**config.mk**
```make
export PLATFORM = asap7
export DESIGN_NAME = nibble_serial_adder
export DESIGN_NICKNAME = d
export VERILOG_FILES = /design/src/rtl/nibble_serial_adder_pkg.sv /design/src/rtl/nibble_serial_adder_cla.sv /design/src/rtl/nibble_serial_adder.sv
export SDC_FILE = /design/constraint.sdc
export NUM_CORES = 1
export LEC_CHECK = 0
export BUFFER_PORTS_ARGS = -buffer_cell BUFx2_ASAP7_75t_R
export CAP_MARGIN = 10
export CORE_AREA = 1 1 12.5 10.4
export CORNER = TC
export DETAILED_ROUTE_END_ITERATION = 10
export DIE_AREA = 0 0 13.5 11.4
export GPL_ROUTABILITY_DRIVEN = 1
export PLACE_DENSITY = 0.7
export REMOVE_ABC_BUFFERS = 1
export SETUP_SLACK_MARGIN = 15.0
export SLEW_MARGIN = 0
export SYNTH_ARGS = -nofsm -noshare
export SYNTH_HDL_FRONTEND = slang
export SYNTH_SLANG_ARGS = --single-unit
```
**constraint.sdc**
```tcl
# times in ps, capacitances in fF
create_clock -name clk -period 290 [get_ports clk]
set_input_delay 29 -clock clk [delete_from_list [all_inputs] [get_ports clk]]
set_output_delay 29 -clock clk [all_outputs]
set_load 2 [all_outputs]
```
**src/rtl/nibble_serial_adder_pkg.sv**
```systemverilog
// Shared types and constants for the digit-serial adder.
package nibble_serial_adder_pkg;

    localparam int unsigned SLICE_W = 4;

    typedef enum logic [1:0] {
        IDLE = 2'd0,
        RUN  = 2'd1,
        DONE = 2'd2
    } state_e;

    // Operand width must be a whole number of slices.
    function automatic bit width_ok(input int unsigned w);
        return (w >= SLICE_W) && ((w % SLICE_W) == 0);
    endfunction

endpackage

```
**src/rtl/nibble_serial_adder_cla.sv**
```systemverilog
// Existing 4-bit carry look-ahead adder slice.
module carry_look_ahead_adder
    import nibble_serial_adder_pkg::*;
(
    input  logic [SLICE_W-1:0] A,
    input  logic [SLICE_W-1:0] B,
    input  logic               Cin,
    output logic [SLICE_W-1:0] S,
    output logic               Cout,
    output logic [SLICE_W:0]   out
);

    logic [SLICE_W-1:0] p;
    logic [SLICE_W-1:0] g;
    logic [SLICE_W:0]   c;

    // Generate/propagate terms and fully expanded look-ahead carries.
    always_comb begin
        p    = A ^ B;
        g    = A & B;
        c[0] = Cin;
        c[1] = g[0] | (p[0] & Cin);
        c[2] = g[1] | (p[1] & g[0]) | (p[1] & p[0] & Cin);
        c[3] = g[2] | (p[2] & g[1]) | (p[2] & p[1] & g[0])
             | (p[2] & p[1] & p[0] & Cin);
        c[4] = g[3] | (p[3] & g[2]) | (p[3] & p[2] & g[1])
             | (p[3] & p[2] & p[1] & g[0]) | (p[3] & p[2] & p[1] & p[0] & Cin);
        S    = p ^ c[SLICE_W-1:0];
        Cout = c[SLICE_W];
        out  = {Cout, S};
    end

endmodule

```
**src/rtl/nibble_serial_adder.sv**
```systemverilog
// Digit-serial WIDTH-bit adder: one 4-bit CLA slice reused over WIDTH/4 cycles.
module nibble_serial_adder
    import nibble_serial_adder_pkg::*;
#(
    parameter int unsigned WIDTH = 16
) (
    input  logic             clk,
    input  logic             rst,
    input  logic             start,
    input  logic [WIDTH-1:0] a,
    input  logic [WIDTH-1:0] b,
    input  logic             cin,
    output logic             busy,
    output logic             done,
    output logic [WIDTH-1:0] sum,
    output logic             cout,
    output logic [WIDTH:0]   out
);

    localparam int unsigned NIB   = WIDTH / SLICE_W;
    localparam int unsigned IDX_W = (NIB > 1) ? $clog2(NIB) : 1;

    if (!width_ok(WIDTH)) begin : g_bad_width
        $error("nibble_serial_adder: WIDTH must be a multiple of 4 and at least 4");
    end

    state_e             state_q, state_d;
    logic [WIDTH-1:0]   a_q, a_d;
    logic [WIDTH-1:0]   b_q, b_d;
    logic               carry_q, carry_d;
    logic [IDX_W-1:0]   idx_q, idx_d;
    logic [WIDTH-1:0]   sum_shift_q, sum_shift_d;
    logic [WIDTH-1:0]   sum_q, sum_d;
    logic               cout_q, cout_d;
    logic               busy_q, busy_d;
    logic               done_q, done_d;

    logic [SLICE_W-1:0] slice_s;
    logic               slice_cout;
    logic [SLICE_W:0]   slice_out_unused;

    carry_look_ahead_adder u_slice (
        .A    (a_q[SLICE_W-1:0]),
        .B    (b_q[SLICE_W-1:0]),
        .Cin  (carry_q),
        .S    (slice_s),
        .Cout (slice_cout),
        .out  (slice_out_unused)
    );

    // Next-state and datapath: accept in IDLE/DONE, consume one nibble per RUN cycle.
    always_comb begin
        state_d     = state_q;
        a_d         = a_q;
        b_d         = b_q;
        carry_d     = carry_q;
        idx_d       = idx_q;
        sum_shift_d = sum_shift_q;
        sum_d       = sum_q;
        cout_d      = cout_q;
        busy_d      = 1'b0;
        done_d      = 1'b0;

        unique case (state_q)
            IDLE, DONE: begin
                if (start) begin
                    state_d = RUN;
                    a_d     = a;
                    b_d     = b;
                    carry_d = cin;
                    idx_d   = '0;
                    busy_d  = 1'b1;
                end else begin
                    state_d = IDLE;
                end
            end
            RUN: begin
                a_d         = a_q >> SLICE_W;
                b_d         = b_q >> SLICE_W;
                carry_d     = slice_cout;
                idx_d       = idx_q + IDX_W'(1);
                sum_shift_d = (sum_shift_q >> SLICE_W)
                            | (WIDTH'(slice_s) << (WIDTH - SLICE_W));
                if (idx_q == IDX_W'(NIB - 1)) begin
                    state_d = DONE;
                    done_d  = 1'b1;
                    sum_d   = sum_shift_d;
                    cout_d  = slice_cout;
                end else begin
                    busy_d  = 1'b1;
                end
            end
            default: begin
                state_d = IDLE;
            end
        endcase
    end

    // State and output registers with synchronous reset.
    always_ff @(posedge clk) begin
        if (rst) begin
            state_q     <= IDLE;
            a_q         <= '0;
            b_q         <= '0;
            carry_q     <= 1'b0;
            idx_q       <= '0;
            sum_shift_q <= '0;
            sum_q       <= '0;
            cout_q      <= 1'b0;
            busy_q      <= 1'b0;
            done_q      <= 1'b0;
        end else begin
            state_q     <= state_d;
            a_q         <= a_d;
            b_q         <= b_d;
            carry_q     <= carry_d;
            idx_q       <= idx_d;
            sum_shift_q <= sum_shift_d;
            sum_q       <= sum_d;
            cout_q      <= cout_d;
            busy_q      <= busy_d;
            done_q      <= done_d;
        end
    end

    assign busy = busy_q;
    assign done = done_q;
    assign sum  = sum_q;
    assign cout = cout_q;
    assign out  = {cout_q, sum_q};

endmodule

```
## Yosys cells after proc, flatten, opt, wreduce, memory -nomap -nowiden

Cells that the tools add are included.

| storage, ports and cells | value |
|---|---|
| register bits | 72 |
| latch bits | 0 |
| bits in writable memories | 0 |
| bits in read-only memories | 0 |
| bits of input ports | 36 |
| output and inout port bits | 36 |
| word-level logic and storage cells | 68 |
| memories kept | 0 |

| operators by class | value |
|---|---|
| $add $sub $neg | 1 |
| $mul | 0 |
| div/mod/pow operators | 0 |
| magnitude comparators | 0 |
| eq/ne operators | 5 |
| shift-type cells | 0 |
| muxes and demuxes | 15 |
| bitwise operators | 31 |
| reductions and logical operators | 6 |

Operators by type and width:

| kind | number |
|---|---|
| 16-bit case mux with 2 select lines | 2 |
| 16-bit 2-to-1 mux | 2 |
| 1-bit bitwise AND | 16 |
| 12-bit by 16-bit bitwise OR with 16-bit output | 1 |
| 1-bit bitwise OR | 10 |
| 2-bit case mux with 2 select lines | 2 |
| 4-bit XOR | 2 |
| 1-bit 2-to-1 mux | 5 |
| 4-bit bitwise AND | 1 |
| 2-bit equality test, second input constant | 2 |
| 2-bit 2-to-1 mux | 2 |
| 2-bit != test, second input constant | 2 |
| 1-bit case mux with 2 select lines | 2 |
| 2-bit AND reduction | 2 |
| 2-bit OR reduction | 2 |
| 2-bit by 1-bit adder with 2-bit output, second input constant | 1 |
| 2-bit by 1-bit equality test with 1-bit output, second input constant | 1 |
| 2-bit logical NOT | 1 |
| 2-bit nonzero test | 1 |
| 1-bit inverter | 1 |

## Longest topological paths before layout

| logic depth | value |
|---|---|
| word-level depth | 7 |
| gate-level depth with buffers | 6 |

## Cells and area by module

A second synthesis with hierarchy kept.

| second synthesis, totals | value |
|---|---|
| cells, all modules | 380 |
| area total of the unflattened synthesis | 49.237 um2 |

Modules (own cells, without submodules):

| module | times used | cells an instance | area each (um2) | seq. area each (um2) |
|---|---|---|---|---|
| nibble_serial_adder | 1 | 362 | 47.239 | 19.829 |
| carry_look_ahead_adder | 1 | 18 | 1.997 | 0.000 |

## Least setup slack after synthesis

No wires, ideal clock.

| path | value |
|---|---|
| path kind | flip-flop to flip-flop |
| start point | register b_q[0] |
| end point | register sum_shift_q[15] |
| setup time | 20.1 ps |
| arrival | 222.1 ps |
| required time | 269.9 ps |
| slack | 47.8 ps |
| cell stages (with the launch flop) | 7 |
| cells stage by stage | DFFHQNx1 INVx1 FAx1 MAJx2 MAJx2 XNOR2x2 OA211x2 |

| on the way | value |
|---|---|
| longest elaborated chain between the ends | 6 |
| elaborated cells between the ends (all ways) | 9 |

Ends and longest elaborated chain:

| what | RTL line | text |
|---|---|---|
| start: declaration | nibble_serial_adder.sv:29 | `logic [WIDTH-1:0] b_q, b_d;` |
| start signal: assignment | nibble_serial_adder.sv:104 | `b_q <= '0;` |
| start signal: assignment | nibble_serial_adder.sv:115 | `b_q <= b_d;` |
| 4-bit bitwise AND / 4-bit XOR (equally long branches) | nibble_serial_adder_cla.sv:20, nibble_serial_adder_cla.sv:19 |  |
| 1-bit bitwise AND, on equally long branches | nibble_serial_adder_cla.sv:24, nibble_serial_adder_cla.sv:25 |  |
| 1-bit bitwise OR / 1-bit bitwise AND (equally long branches) | nibble_serial_adder_cla.sv:24, nibble_serial_adder_cla.sv:25 |  |
| 1-bit bitwise OR (*) | nibble_serial_adder_cla.sv:25 | `\| (p[2] & p[1] & p[0] & Cin);` |
| 4-bit XOR (*) | nibble_serial_adder_cla.sv:28 | `S = p ^ c[SLICE_W-1:0];` |
| 12-bit by 16-bit bitwise OR with 16-bit output (*) | nibble_serial_adder.sv:83 | `\| (WIDTH'(slice_s) << (WIDTH - SLICE_W));` |
| end signal: assignment | nibble_serial_adder.sv:118 | `sum_shift_q <= sum_shift_d;` |
| end: declaration | nibble_serial_adder.sv:32 | `logic [WIDTH-1:0] sum_shift_q, sum_shift_d;` |

Mark *: on every way between the ends. The rest lies on a longest branch, timed or not.
A chain may end at the register's enable or synchronous reset.

## Worst setup path after layout

| path | value |
|---|---|
| start point | register b_q[0] |
| end point | register sum_q[14], in the netlist sum[14] |

| on the way | value |
|---|---|
| longest elaborated chain between the ends | 6 |
| elaborated cells between the ends (all ways) | 9 |

Ends and longest elaborated chain:

| what | RTL line | text |
|---|---|---|
| 4-bit bitwise AND / 4-bit XOR (equally long branches) | nibble_serial_adder_cla.sv:20, nibble_serial_adder_cla.sv:19 |  |
| 1-bit bitwise AND | nibble_serial_adder_cla.sv:23 | `c[2] = g[1] \| (p[1] & g[0]) \| (p[1] & p[0] & Cin);` |
| 1-bit bitwise OR / 1-bit bitwise AND (equally long branches) | nibble_serial_adder_cla.sv:23 |  |
| 1-bit bitwise OR (*) | nibble_serial_adder_cla.sv:23 |  |
| 4-bit XOR (*) | nibble_serial_adder_cla.sv:28 |  |
| 12-bit by 16-bit bitwise OR with 16-bit output (*) | nibble_serial_adder.sv:83 |  |
| end signal: assignment | nibble_serial_adder.sv:119 | `sum_q <= sum_d;` |
| end: declaration | nibble_serial_adder.sv:33 | `logic [WIDTH-1:0] sum_q, sum_d;` |

Marks and branches as above.

==> results.cfg <==
[outcome]
status = finished, final reports clean

[power_and_ir_drop]
powerDensity_mw_per_mm2 = 11800
internal-power_mw = 0.471
clkPwrFrac_pct = 36.7
seqPwrFrac_pct = 49.5
vdd_drop_max_mv = 3.76
switchingPower_mw = 0.152
power.static_leakage_nw = 48.5
switching_share_pct = 24.4
p_total_mw = 0.623
comb_power_share_pct = 13.8

[place]
place_ws_ps = 40.9
place_area_sq_um = 50.3
dp.cells = 464
io_buffers = 71
dpl.hpwl_um = 540
globalplace.congestion = 0.541

[die]
core_sq_um = 105
dieWidth_um = 13.5
rows = 34
start_util_pct = 43.8
die_area_sq_um = 154
die_h_um = 11.4
io_pins = 72

[global_routing]
grt.m4_usage_pct = 4.48
grtUsagem2_pct = 13.8
grt_use_total_pct = 6.43
grt_pass1_wl_mm = 1.30
grt_max_degree = 36
grt_pass1_vias = 3025
grt_busiest_layer = M2
grt_overflow = 0
m3_usage_pct = 11.6

[cells_and_area]
synthToLayoutAreaGrowth_pct = 14.4
final_area_sq_um = 52.6
drive_above_1_share_pct = 44.8
fin_nets = 448
num_antenna_cells = 0
fin_cells = 483

[drt]
vias = 3041
drc = 0
firstDrtPassIters = 4
route.final.wire_length_um = 772
drtIter0Drc = 88
ant_nets = 0
wl_per_cell_um = 1.60
vias_per_cell = 6.30

[setup_path]
regToRegSetupSlack_ps = 39
cp.required_ps = 347
crit_arrival_ps = 308
r2r_cells = 6
cp-start-kind = flop
criticalPathCategory = flop to flop
endpoint_kind = flop
critPathMaxFanout = 2

[clocking]
postCtsSetupRepairBufs = 0
cts_tree = built
postCtsHoldBufs = 1
cts_htree_levels = 3
clk_latency_ps = 62
clockRootBuffer = BUFx4
clock-sinks = 68
cts_buffers = 9
ctsResizeCount = 0
clkSlewWorstSetupHoldPaths_ps = 22
cts.path.max_buffers = 2

[sta]
skew_ps = 3.78
maxSlewViolCount = 0
finalHoldViolations = 0
setup_tns_ps = 0
fmax_mhz = 3990
grt_setup_unrepaired = no
finalSetupViolations = 0
worst_slew_pin_slew_ps = 88.3
post-route-period-util_pct = 86.5
period_minus_slack_ps = 251
slew_headroom_pct = 72.4
fin_ws_ps = 39.2

[logic_synthesis]
syn_inst = 358
avgSynthCellArea_sq_um = 0.129
synth-xor-area-share_pct = 1.39
synthSimpleGateAreaFrac_pct = 15.6
synthAdderAreaFrac_pct = 1.46
yosys_warnings = 1
ys_types = 30
ys_seq_area_share_pct = 43.1
synth_comb_area_leader = compound AO/OA/AOI/OAI gates
ys_ff_latch = 68
synth_compound_area_share_pct = 24.6
syn_area_sq_um = 46.0

[hold_path]
min-delay-path-class = input port to flop
hold_depth = 4

[run]
cap_viol_max_count = 0
==> power by group through the flow <==
stage	Combinational, mW	Clock [mW]	Sequential, mW
floorplan	0.0653	0	0.318
global placement	0.0848	0	0.320
detailed placement	0.0856	0	0.320
CTS	0.0862	0.231	0.308
global route	0.0911	0.240	0.309
finish	0.0861	0.229	0.308
==> kinds of logic (layout without fill, tap and decap cells) <==
group | count (synthesis) | after routing
adders and majority gates | 4 | 4
buffers and inverters | 101 | 158
xor gates and xnor gates | 4 | 4
DFF | 68 | 68
AOI/OAI and AO/OA | 104 | 104
and+or+nand+nor | 77 | 77
==> cells in the final DEF (no fill, tap or decap), types with 4 or more instances in the layout <==
cell type  count
BUFx3          9
INVx1         56
NAND2x1       28
AO32x1        24
NOR2x1        32
OA211x2       27
OR3x1          4
OA21x2        40
BUFx2         74
BUFx4          9
DFFHQNx1      68
BUFx4f         4
AO21x1         9
==> critical path, stage by stage (launching register included) <==
cell      delay, ps
DFFHQNx1         58
INVx1            20
FAx1             33
FAx1             35
XNOR2x2          44
OR2x2            22
OA211x2          34
==> per-layer routing <==
layer | vias to the layer above | wire length [um] | share of wire (%)
M7 | - | 0 | 0
M6 | 0 | 0 | 0
M5 | 0 | 24 | 3.1
M4 | 28 | 103 | 13
M3 | 146 | 335 | 43
M2 | 1600 | 308 | 40
M1 | 1267 | - | -
==> sequential cells by signal (all words and copies together), names as in the netlist <==
register,flops
a_q,16
b_q,16
sum,16
sum_shift_q,12
idx_q,2
state_q,2
busy,1
carry_q,1
cout,1
done,1
==> area by class of cell <==
type	count	area, sq um
multi-input cells	189	19.8
repair buffers	84	6.33
fillers	518	52.5
inverters	58	2.60
flip-flops and latches	68	19.8
well taps	68	1.98
clock buffers	15	2.03
clock inverters	1	0.0729
==> synthesized netlist by cell type <==
library cell / number / area share (%)
DFFHQNx1: 68 / 43
INVx1: 56 / 5.3
OA21x2: 40 / 8.9
BUFx2: 34 / 5.4
NOR2x1: 32 / 6.1
NAND2x1: 28 / 5.3
OA211x2: 27 / 6.8
AO32x1: 24 / 6.1
AO21x1: 9 / 1.7
BUFx6f: 5 / 1.6
OR3x1: 4 / 0.76
AND2x2: 3 / 0.57
AOI21x1: 3 / 0.76
NOR2x2: 3 / 0.95
XNOR2x2: 3 / 1.0
BUFx4f: 2 / 0.51
FAx1: 2 / 0.89
MAJx2: 2 / 0.57
OR2x2: 2 / 0.38
AND2x4: 1 / 0.32
AND3x1: 1 / 0.19
AND3x4: 1 / 0.44
BUFx12f: 1 / 0.57
BUFx3: 1 / 0.19
INVx2: 1 / 0.13
INVx4: 1 / 0.19
NOR3x1: 1 / 0.35
OA22x2: 1 / 0.32
OR4x1: 1 / 0.22
XOR2x2: 1 / 0.35
==> through the flow <==
step / hold WS, ps / util [%]
CTS: 1.08 / 49.9
detailed placement: 61.9 / 47.9
finish: 2.33 / 50.1
floorplan: 23.7 / -
global route: 0.378 / 50.1
global placement: 60.5 / 47.9
==> path summary, 6_finish.rpt <==
check,start,end
worst max-delay path,b_q[0],sum[14]
worst min-delay path,b[15],b_q[15]
worst max register to register,b_q[0],sum[14]
worst min register to register,a_q[15],a_q[15]
No activity file was read; power rests on OpenSTA's default activity.
